==> src/rtl/bp_pkg.sv <==
// Shared branch-resolution types: datapath width, BHT index slice and the
// ID/EX pipeline slot layout.
package bp_pkg;

  localparam int XLEN        = 32;
  localparam int BHT_IDX_W   = 8;
  localparam int BHT_IDX_LSB = 2;

  typedef struct packed {
    logic            valid;
    logic [XLEN-1:0] pc;
    logic            pred_taken;
    logic [XLEN-1:0] pred_target;
  } slot_t;

endpackage

==> src/rtl/bp_pipe_slot.sv <==
// One pipeline slot: clear beats hold, hold beats load. Only the valid bit is
// reset; the payload is qualified by valid and left unreset.
module bp_pipe_slot
  import bp_pkg::*;
(
  input  logic  clk,
  input  logic  reset_n,
  input  logic  load_i,
  input  logic  hold_i,
  input  logic  clear_i,
  input  slot_t d_i,
  output slot_t q_o
);

  logic            valid_q, valid_d;
  logic [XLEN-1:0] pc_q;
  logic            pred_taken_q;
  logic [XLEN-1:0] pred_target_q;
  logic            capture;

  assign capture = load_i && !hold_i && !clear_i;

  always_comb begin
    valid_d = valid_q;
    if (clear_i) begin
      valid_d = 1'b0;
    end else if (capture) begin
      valid_d = d_i.valid;
    end
  end

  always_ff @(posedge clk or negedge reset_n) begin
    if (!reset_n) begin
      valid_q <= 1'b0;
    end else begin
      valid_q <= valid_d;
    end
  end

  always_ff @(posedge clk) begin
    if (capture) begin
      pc_q          <= d_i.pc;
      pred_taken_q  <= d_i.pred_taken;
      pred_target_q <= d_i.pred_target;
    end
  end

  assign q_o = {valid_q, pc_q, pred_taken_q, pred_target_q};

endmodule

==> src/rtl/branch_resolve.sv <==
// Resolves the EX-slot branch against its prediction; BHT update, redirect and flush
// are registered (one cycle after resolution). Stall holds both slots. Optional counters: BRANCH_STATS_EN.
module branch_resolve
  import bp_pkg::*;
(
  input  logic                 clk,
  input  logic                 reset_n,
  input  logic                 if_valid,
  input  logic [XLEN-1:0]      if_pc,
  input  logic                 if_predict_taken,
  input  logic [XLEN-1:0]      if_pred_target,
  input  logic                 stall,
  input  logic                 ex_is_branch,
  input  logic                 ex_actual_taken,
  input  logic [XLEN-1:0]      ex_actual_target,
  output logic                 bht_update_en,
  output logic                 bht_actual_taken,
  output logic [BHT_IDX_W-1:0] bht_pc_index,
  output logic                 redirect_valid,
  output logic [XLEN-1:0]      redirect_pc,
  output logic                 flush,
  output logic [XLEN-1:0]      branch_count,
  output logic [XLEN-1:0]      mispredict_count
);

  slot_t if_slot, id_q, ex_q;

  logic                 update_en_q, update_en_d;
  logic                 actual_taken_q, actual_taken_d;
  logic [BHT_IDX_W-1:0] idx_q, idx_d;
  logic                 redirect_q, redirect_d;
  logic [XLEN-1:0]      redirect_pc_q, redirect_pc_d;
  logic                 flush_q, flush_d;

  logic resolve, dir_miss, tgt_miss, mispredict;

  assign if_slot = {if_valid, if_pc, if_predict_taken, if_pred_target};

  // A pending flush clears both slots, which also drops the IF capture.
  bp_pipe_slot u_id_slot (
    .clk     (clk),
    .reset_n (reset_n),
    .load_i  (1'b1),
    .hold_i  (stall),
    .clear_i (flush_q),
    .d_i     (if_slot),
    .q_o     (id_q)
  );

  bp_pipe_slot u_ex_slot (
    .clk     (clk),
    .reset_n (reset_n),
    .load_i  (1'b1),
    .hold_i  (stall),
    .clear_i (flush_q),
    .d_i     (id_q),
    .q_o     (ex_q)
  );

  assign resolve    = ex_q.valid && ex_is_branch && !stall && !flush_q;
  assign dir_miss   = ex_q.pred_taken != ex_actual_taken;
  assign tgt_miss   = ex_q.pred_taken && ex_actual_taken &&
                      (ex_q.pred_target != ex_actual_target);
  assign mispredict = resolve && (dir_miss || tgt_miss);

  always_comb begin
    update_en_d    = resolve;
    redirect_d     = mispredict;
    flush_d        = mispredict;
    actual_taken_d = actual_taken_q;
    idx_d          = idx_q;
    redirect_pc_d  = redirect_pc_q;
    if (resolve) begin
      actual_taken_d = ex_actual_taken;
      idx_d          = ex_q.pc[BHT_IDX_LSB +: BHT_IDX_W];
      redirect_pc_d  = ex_actual_taken ? ex_actual_target : ex_q.pc + XLEN'(4);
    end
  end

  always_ff @(posedge clk or negedge reset_n) begin
    if (!reset_n) begin
      update_en_q    <= 1'b0;
      actual_taken_q <= 1'b0;
      idx_q          <= '0;
      redirect_q     <= 1'b0;
      redirect_pc_q  <= '0;
      flush_q        <= 1'b0;
    end else begin
      update_en_q    <= update_en_d;
      actual_taken_q <= actual_taken_d;
      idx_q          <= idx_d;
      redirect_q     <= redirect_d;
      redirect_pc_q  <= redirect_pc_d;
      flush_q        <= flush_d;
    end
  end

  assign bht_update_en    = update_en_q;
  assign bht_actual_taken = actual_taken_q;
  assign bht_pc_index     = idx_q;
  assign redirect_valid   = redirect_q;
  assign redirect_pc      = redirect_pc_q;
  assign flush            = flush_q;

`ifdef BRANCH_STATS_EN
  logic [XLEN-1:0] branch_cnt_q, branch_cnt_d;
  logic [XLEN-1:0] mispred_cnt_q, mispred_cnt_d;

  // Both counters saturate rather than wrap.
  always_comb begin
    branch_cnt_d  = branch_cnt_q;
    mispred_cnt_d = mispred_cnt_q;
    if (resolve && (branch_cnt_q != '1)) begin
      branch_cnt_d = branch_cnt_q + XLEN'(1);
    end
    if (mispredict && (mispred_cnt_q != '1)) begin
      mispred_cnt_d = mispred_cnt_q + XLEN'(1);
    end
  end

  always_ff @(posedge clk or negedge reset_n) begin
    if (!reset_n) begin
      branch_cnt_q  <= '0;
      mispred_cnt_q <= '0;
    end else begin
      branch_cnt_q  <= branch_cnt_d;
      mispred_cnt_q <= mispred_cnt_d;
    end
  end

  assign branch_count     = branch_cnt_q;
  assign mispredict_count = mispred_cnt_q;
`else
  assign branch_count     = '0;
  assign mispredict_count = '0;
`endif

endmodule

==> config.mk <==
export PLATFORM = asap7
export DESIGN_NAME = branch_resolve
export DESIGN_NICKNAME = d
export VERILOG_FILES = /design/src/rtl/bp_pkg.sv /design/src/rtl/bp_pipe_slot.sv /design/src/rtl/branch_resolve.sv
export SDC_FILE = /design/constraint.sdc
export NUM_CORES = 1
export LEC_CHECK = 0
export ABC_AREA = 1
export BUFFER_PORTS_ARGS = -buffer_cell BUFx3_ASAP7_75t_R
export CAP_MARGIN = 20
export CORE_UTILIZATION = 25
export CORNER = TC
export DETAILED_ROUTE_END_ITERATION = 10
export PLACE_DENSITY = 0.5
export SLEW_MARGIN = 30
export SYNTH_ARGS = -nofsm -noshare
export SYNTH_HDL_FRONTEND = slang
export SYNTH_SLANG_ARGS = --single-unit
==> constraint.sdc <==
# times in ps, capacitances in fF
create_clock -name clk -period 348 [get_ports clk]
set_clock_uncertainty 5 [all_clocks]
set_input_delay 17.4 -clock clk [delete_from_list [all_inputs] [get_ports clk]]
set_output_delay 17.4 -clock clk [all_outputs]
set_load 5 [all_outputs]
==> metrics.cfg, run 1 <==
[status]
status = finished clean

[layout]
layout-drive-gt1-share_pct = 42.1
fin_nets = 1479
antenna-diode-count = 0
area_growth_pct = 39.3
final_core_util_pct = 35.4

[global_routing]
grt-ovfl-total = 0
grt_max_degree = 94
grt_pass1_vias = 8615
grt_pass1_wl_mm = 4.51
track_usage_pct = 6.42

[cts]
cts_setup_buffers = 0
cts-root-buf = BUFx8
clk_latency_ps = 81
clockBufferDepth = 2
clock-sinks = 175
cts_tree = done
htree_num_levels = 4
cts_resized = 0
clk_pin_slew_worst_paths_ps = 13
hold_buffers = 247
numCtsBuffers = 17

[logic_synthesis]
yosysUniqueCellTypes = 35
synth_common_cells = AO21x1, DFFHQNx1, NOR2x1, BUFx2, INVx1
syn_area_um2 = 120
ys_async_sr_fraction_pct = 25.7
synth_top_area_share_pct = 31.7
yosysSeqAreaShare_pct = 45.9
synth_cells = 880
synth_area_leaders = DFFHQNx1, DFFASRHQNx1, AO21x1, NOR2x1, BUFx2
synth.avg_cell_area_um2 = 0.136
synth-seq-cells = 175
synth-main-ff-cell = DFFHQNx1
yosysTopAreaCell = DFFHQNx1
synth-warning-count = 1
yosys.cell_count.top_type = AO21x1

[timing]
drv_slew = 0
min_period_ps = 329
setup_viol = 0
fmax_mhz = 3040
finalHoldViolations = 0
relSlewSlack_pct = 63.1
setup_tns_ps = 0
finalCritPeriodShare_pct = 94.5
tightest_slew_ps = 118
rsz0062_at_grt = false

[critical_path]
critPathArrivalTime_ps = 383
end_kind = flop
max_stage_delay_ps = 67
timing_worst_setup_path_type = reg -> reg
setup.worst_path.start_class = flop
path_common_cell = BUFx2
critPathSlowestCell = DFFASRHQNx1
path_cells = NAND2x2 > OR3x1 > NOR2x2 > BUFx6f > AOI22x1 > BUFx2 > OAI21x1 > BUFx2
cpLargestDelayFamily = simple AND/OR/NAND/NOR gates
cp_num_buf_inv = 3
crit_fanout = 21
crit_required_ps = 402

[power]
ir_worst_vdd_uv = 4170
power_density_nw_per_um2 = 12500
leakage_nw = 133

[route]
vias = 8999
drt-total-wl_mm = 3.03
drt_first_pass_iters = 4
antenna_left = 0
drt_iter0_markers = 146
wl_m4_um = 172
routed-wl-m3_mm = 1.37
viasPerCell = 5.81
drc = 0
drt-wirelength-per-cell_um = 1.95
m2_length_mm = 1.30

[run]
cap_violations = 0

[hold_path]
hold_class = in -> reg

[floorplanning]
die_w_um = 23.9
row_count = 80
dieArea_um2 = 570
start_util_pct = 25.4
io_pins = 211
die_h_um = 23.9
coreArea_um2 = 471

[place]
routabilityCongestion = 0.548
dp_hpwl_mm = 2.19
io_buffers = 146

==> flip-flops by register name (all words and copies together), names as in the netlist <==
signal / cells
u_ex_slot.pred_taken_q: 1
u_id_slot.pred_taken_q: 1
u_id_slot.pred_target_q: 32
u_id_slot.pc_q: 32
flush: 1
u_ex_slot.pred_target_q: 32
u_ex_slot.pc_q: 32
bht_actual_taken: 1
u_id_slot.valid_q: 1
bht_pc_index: 8
u_ex_slot.valid_q: 1
redirect_pc: 32
bht_update_en: 1
==> cell type report <==
cell class,instances,area [um2]
fill,2340,304
sequential,175,55.0
tap,160,4.67
clock buffer,26,6.59
inverter,90,4.08
multi-input combinational,506,52.7
tie,109,4.77
clock inverter,6,0.539
timing repair buffer,477,38.4
==> final timing paths <==
kind                                                             from                               endpoint  slack [ps]  depth (start not counted)
worst max register to register                        flush$_DFF_PN0_            redirect_pc[22]$_DFFE_PN0P_          19                          8
worst max-delay path                                  flush$_DFF_PN0_            redirect_pc[22]$_DFFE_PN0P_          19                          8
min in group asynchronous                                     reset_n            bht_pc_index[6]$_DFFE_PN0P_           9                          6
worst min-delay path                                if_pred_target[5]   u_id_slot.pred_target_q[5]$_DFFE_PP_           2                          5
worst min register to register  u_id_slot.pred_target_q[14]$_DFFE_PP_  u_ex_slot.pred_target_q[14]$_DFFE_PP_          43                          1
max in group asynchronous                                     reset_n            redirect_pc[28]$_DFFE_PN0P_         239                          8
==> cells by family (layout without fill, tap and decap cells) <==
| group | after synthesis | after routing | share of synthesized area, % |
|---|---|---|---|
| AO/OA/AOI/OAI | 260 | 260 | 22.3 |
| XOR/XNOR | 35 | 35 | 4.69 |
| buffers and inverters | 197 | 599 | 9.96 |
| flip-flops | 175 | 175 | 45.9 |
| other | 2 | 109 | 0.0731 |
| AND/OR/NAND/NOR | 211 | 211 | 17.0 |
==> where the power goes <==
part           switching [mW]  internal, mW  total (mW)
registers              0.0675         0.719       0.787
clock network           0.255         0.400       0.655
logic                   0.325         0.313       0.638
total                   0.647          1.43        2.08
==> routing by layer <==
| metal | track usage (%) | vias up | part of all wire (%) |
|---|---|---|---|
| M7 | 0 | - | 0 |
| M6 | 0 | 0 | 0 |
| M5 | 2.91 | 0 | 6.0 |
| M4 | 1.98 | 145 | 5.7 |
| M3 | 11.9 | 361 | 45 |
| M2 | 14.9 | 4828 | 43 |
| M1 | - | 3665 | - |
==> per-stage QoR <==
stage	cell area, um2	std cells	hold WS, ps	setup slack, ps	power [mW]
after floorplan	124	987	-8.76	73.2	1.19
after global placement	135	1198	35.1	49.9	1.34
after detailed placement	135	1198	35.9	46.1	1.34
after CTS	160	1477	-47.0	22.0	2.07
after global routing	167	1549	0.0139	8.51	2.15
final	167	1549	2.39	19.1	2.08
==> worst register-to-register path, stage delays in order (launching register included) <==
cell and delay [ps]:
DFFASRHQNx1 67, NAND2x2 18, OR3x1 49, NOR2x2 53
BUFx6f 45, AOI22x1 18, BUFx2 27, OAI21x1 8
BUFx2 20
==> cells in the final DEF (no fill, tap or decap), types with 4 or more instances in the layout <==
master,Yosys,layout
BUFx3,6,153
DFFASRHQNx1,45,45
AND3x1,9,9
NOR3x1,5,5
TIELOx1,1,64
AO21x1,152,152
TIEHIx1,1,45
NOR2x1,129,129
AOI22x1,16,16
AOI21x1,4,4
BUFx16f,0,17
NAND2x1,27,27
OAI21x1,61,61
OA21x2,6,6
NOR2x2,5,5
XOR2x2,19,19
XNOR2x2,16,16
AND2x2,14,14
INVx3,1,4
BUFx2,101,319
OR3x1,9,9
DFFHQNx1,130,130
BUFx6f,0,4
INVx1,86,85
AO22x1,13,13
Note: power is estimated with default switching activity, not from simulation.
==> run 2, diff against run 1 <==
Settings changed: CTS_CLUSTER_SIZE from default to 16, PLACE_DENSITY 0.5 to 0.56.
==> run 2 against run 1 <==
Count of clock-buffer cells in the layout is 5 lower. Die area is the same. Critical endpoint is now redirect_pc[27]$_DFFE_PN0P_. Critical path depth stayed put. Sequential power is essentially flat. Utilization grew 0.26 points. Cell area increased by 0.73%. Global-route usage rose by 0.14 points. Wire length is 3.1% higher.
==> metrics.cfg, run 2 (synthesized netlist as in run 1, its figures left out) <==
[timing]
drv_slew = 0  ; unchanged
tightest_slew_ps = 146  ; was 118 ps
finalHoldViolations = 0  ; unchanged
fmax_mhz = 3150  ; was 3040 MHz
rsz0062_at_grt = false  ; unchanged
min_period_ps = 317  ; was 329 ps
holdWs_ps = 1.23  ; was 2.39 ps
finalCritPeriodShare_pct = 91.2  ; was 94.5%
setup_viol = 0  ; unchanged
relSlewSlack_pct = 54.2  ; was 63.1%
setup_tns_ps = 0  ; unchanged

[critical_path]
crit_required_ps = 405  ; was 402 ps
path_common_cell = NOR2x2  ; was BUFx2
critPathArrivalTime_ps = 375  ; was 383 ps
crit_cells = 8  ; unchanged
crit_fanout = 10  ; was 21
timing_worst_setup_path_type = reg -> reg  ; unchanged
worst-r2r-cell-count = 8  ; unchanged
r2r-start = u_ex_slot.pc_q[2]$_DFFE_PP_  ; was flush$_DFF_PN0_
crit_start = u_ex_slot.pc_q[2]$_DFFE_PP_  ; was flush$_DFF_PN0_
critPathSlowestCell = DFFHQNx1  ; was DFFASRHQNx1
max_stage_delay_ps = 71  ; was 67 ps
end_kind = flop  ; unchanged
setup.worst_path.start_class = flop  ; unchanged
cp_num_buf_inv = 1  ; was 3
path_cells = NOR2x2 > NAND2x2 > NOR2x2 > NAND3x2 > NOR3x2 > AND2x4 > OAI21x1 > BUFx2  ; was NAND2x2 > OR3x1 > NOR2x2 > BUFx6f > AOI22x1 > BUFx2 > OAI21x1 > BUFx2
cpLargestDelayFamily = simple AND/OR/NAND/NOR gates  ; unchanged

[floorplanning]
start_util_pct = 25.4  ; unchanged
dieArea_um2 = 570  ; unchanged
coreArea_um2 = 471  ; unchanged
die_h_um = 23.9  ; unchanged
io_pins = 211  ; unchanged
die_w_um = 23.9  ; unchanged
row_count = 80  ; unchanged

[power]
power_mw = 2.10  ; was 2.08 mW
power_density_nw_per_um2 = 12500  ; about the same
ir_worst_vdd_uv = 5440  ; was 4170 uV
leakage_nw = 134  ; was 133 nW

[global_routing]
grt_max_degree = 94  ; unchanged
grt_pass1_wl_mm = 4.60  ; was 4.51 mm
track_usage_pct = 6.56  ; was 6.42%
grt-ovfl-total = 0  ; unchanged
grt_pass1_vias = 8663  ; was 8615

[layout]
area_growth_pct = 40.3  ; was 39.3%
fin_nets = 1496  ; was 1479
antenna-diode-count = 0  ; unchanged
final_common_cell = BUFx2  ; unchanged
layout-drive-gt1-share_pct = 42.8  ; was 42.1%
layout_common_cells = BUFx2, BUFx3, AO21x1, DFFHQNx1, NOR2x1  ; unchanged

[place]
io_buffers = 146  ; unchanged
dp_hpwl_mm = 2.27  ; was 2.19 mm
routabilityCongestion = 0.545  ; was 0.548

[cts]
htree_num_levels = 4  ; unchanged
clk_pin_slew_worst_paths_ps = 14  ; was 13 ps
clockBufferDepth = 2  ; unchanged
numCtsBuffers = 17  ; unchanged
clk_latency_ps = 84  ; was 81 ps
cts_resized = 0  ; unchanged
cts-root-buf = BUFx8  ; unchanged
cts_tree = done  ; unchanged
clock-sinks = 175  ; unchanged

[hold_path]
hp-start = if_pc[23]  ; was if_pred_target[5]
hold_class = in -> reg  ; unchanged
hold-path-cell-count = 5  ; unchanged

[route]
drt_first_pass_iters = 3  ; was 4
drt_iter0_markers = 133  ; was 146
vias = 9282  ; was 8999
viasPerCell = 5.93  ; was 5.81
antenna_left = 0  ; unchanged
drc = 0  ; unchanged
drt-wirelength-per-cell_um = 1.99  ; was 1.95 um
drt-total-wl_mm = 3.12  ; was 3.03 mm

[run]
cap_violations = 0  ; unchanged

[status]
status = finished clean  ; unchanged

-- run 2: cell types whose count changed in the layout (fill, tap and decap cells not counted), sizes merged --
| cell | change |
|---|---|
| INV | +5 |
| BUF | +12 |
-- run 2: final cells by class --
type	count	area, um2
multi-input cells	506	52.7
clock inverters	11	0.962
well taps	160	4.67
inverters	90	4.08
tie cells	109	4.77
repair buffers	494	39.6
flip-flops and latches	175	55.0
clock buffers	21	6.23
fillers	2304	303
-- run 2: what timing repair did --
item,4_1_cts,5_1_grt
hold buffers,248,81
endpoints found under the setup margin,0,5
endpoints found under the hold margin,146,94
setup buffers,0,3
-- run 2: power by group --
part,total (mW),internal [mW],leakage [nW],switching [mW]
Combinational,0.644,0.314,85.8,0.330
Sequential,0.786,0.718,37.3,0.0677
Clock,0.665,0.395,10.9,0.269
-- run 2: routing by layer --
layer	global-route usage [%]	wire, um	share of wire, %	vias up
M1	-	-	-	3700
M2	14.4	1240	40	4987
M3	12.7	1470	47	464
M4	3.04	279	8.9	131
M5	2.06	128	4.1	0
M6	0	0	0	0
M7	0	0	0	-
-- run 2: stage by stage --
step	setup slack (ps)	area, um2	utilization [%]	cells
after floorplan	73.2	124	-	987
after global placement	34.7	136	28.8	1200
after detailed placement	33.9	136	28.8	1200
after CTS	10.9	161	34.1	1480
after global routing	19.1	168	35.6	1566
final	30.6	168	35.6	1566
-- run 2: worst reg2reg max path, stage by stage (launching register included) --
cell      delay [ps]
DFFHQNx1          71
NOR2x2            25
NAND2x2           21
NOR2x2            37
NAND3x2           52
NOR3x2            33
AND2x4            26
OAI21x1           12
BUFx2             19
-- run 2: path summary, 6_finish.rpt --
path / end / slack [ps]
max: redirect_pc[27]$_DFFE_PN0P_ / 31
min: u_id_slot.pc_q[23]$_DFFE_PP_ / 1
max reg2reg: redirect_pc[27]$_DFFE_PN0P_ / 31
min reg2reg: u_ex_slot.pred_target_q[25]$_DFFE_PP_ / 42
max in group asynchronous: redirect_pc[3]$_DFFE_PN0P_ / 281
min in group asynchronous: bht_pc_index[7]$_DFFE_PN0P_ / 10
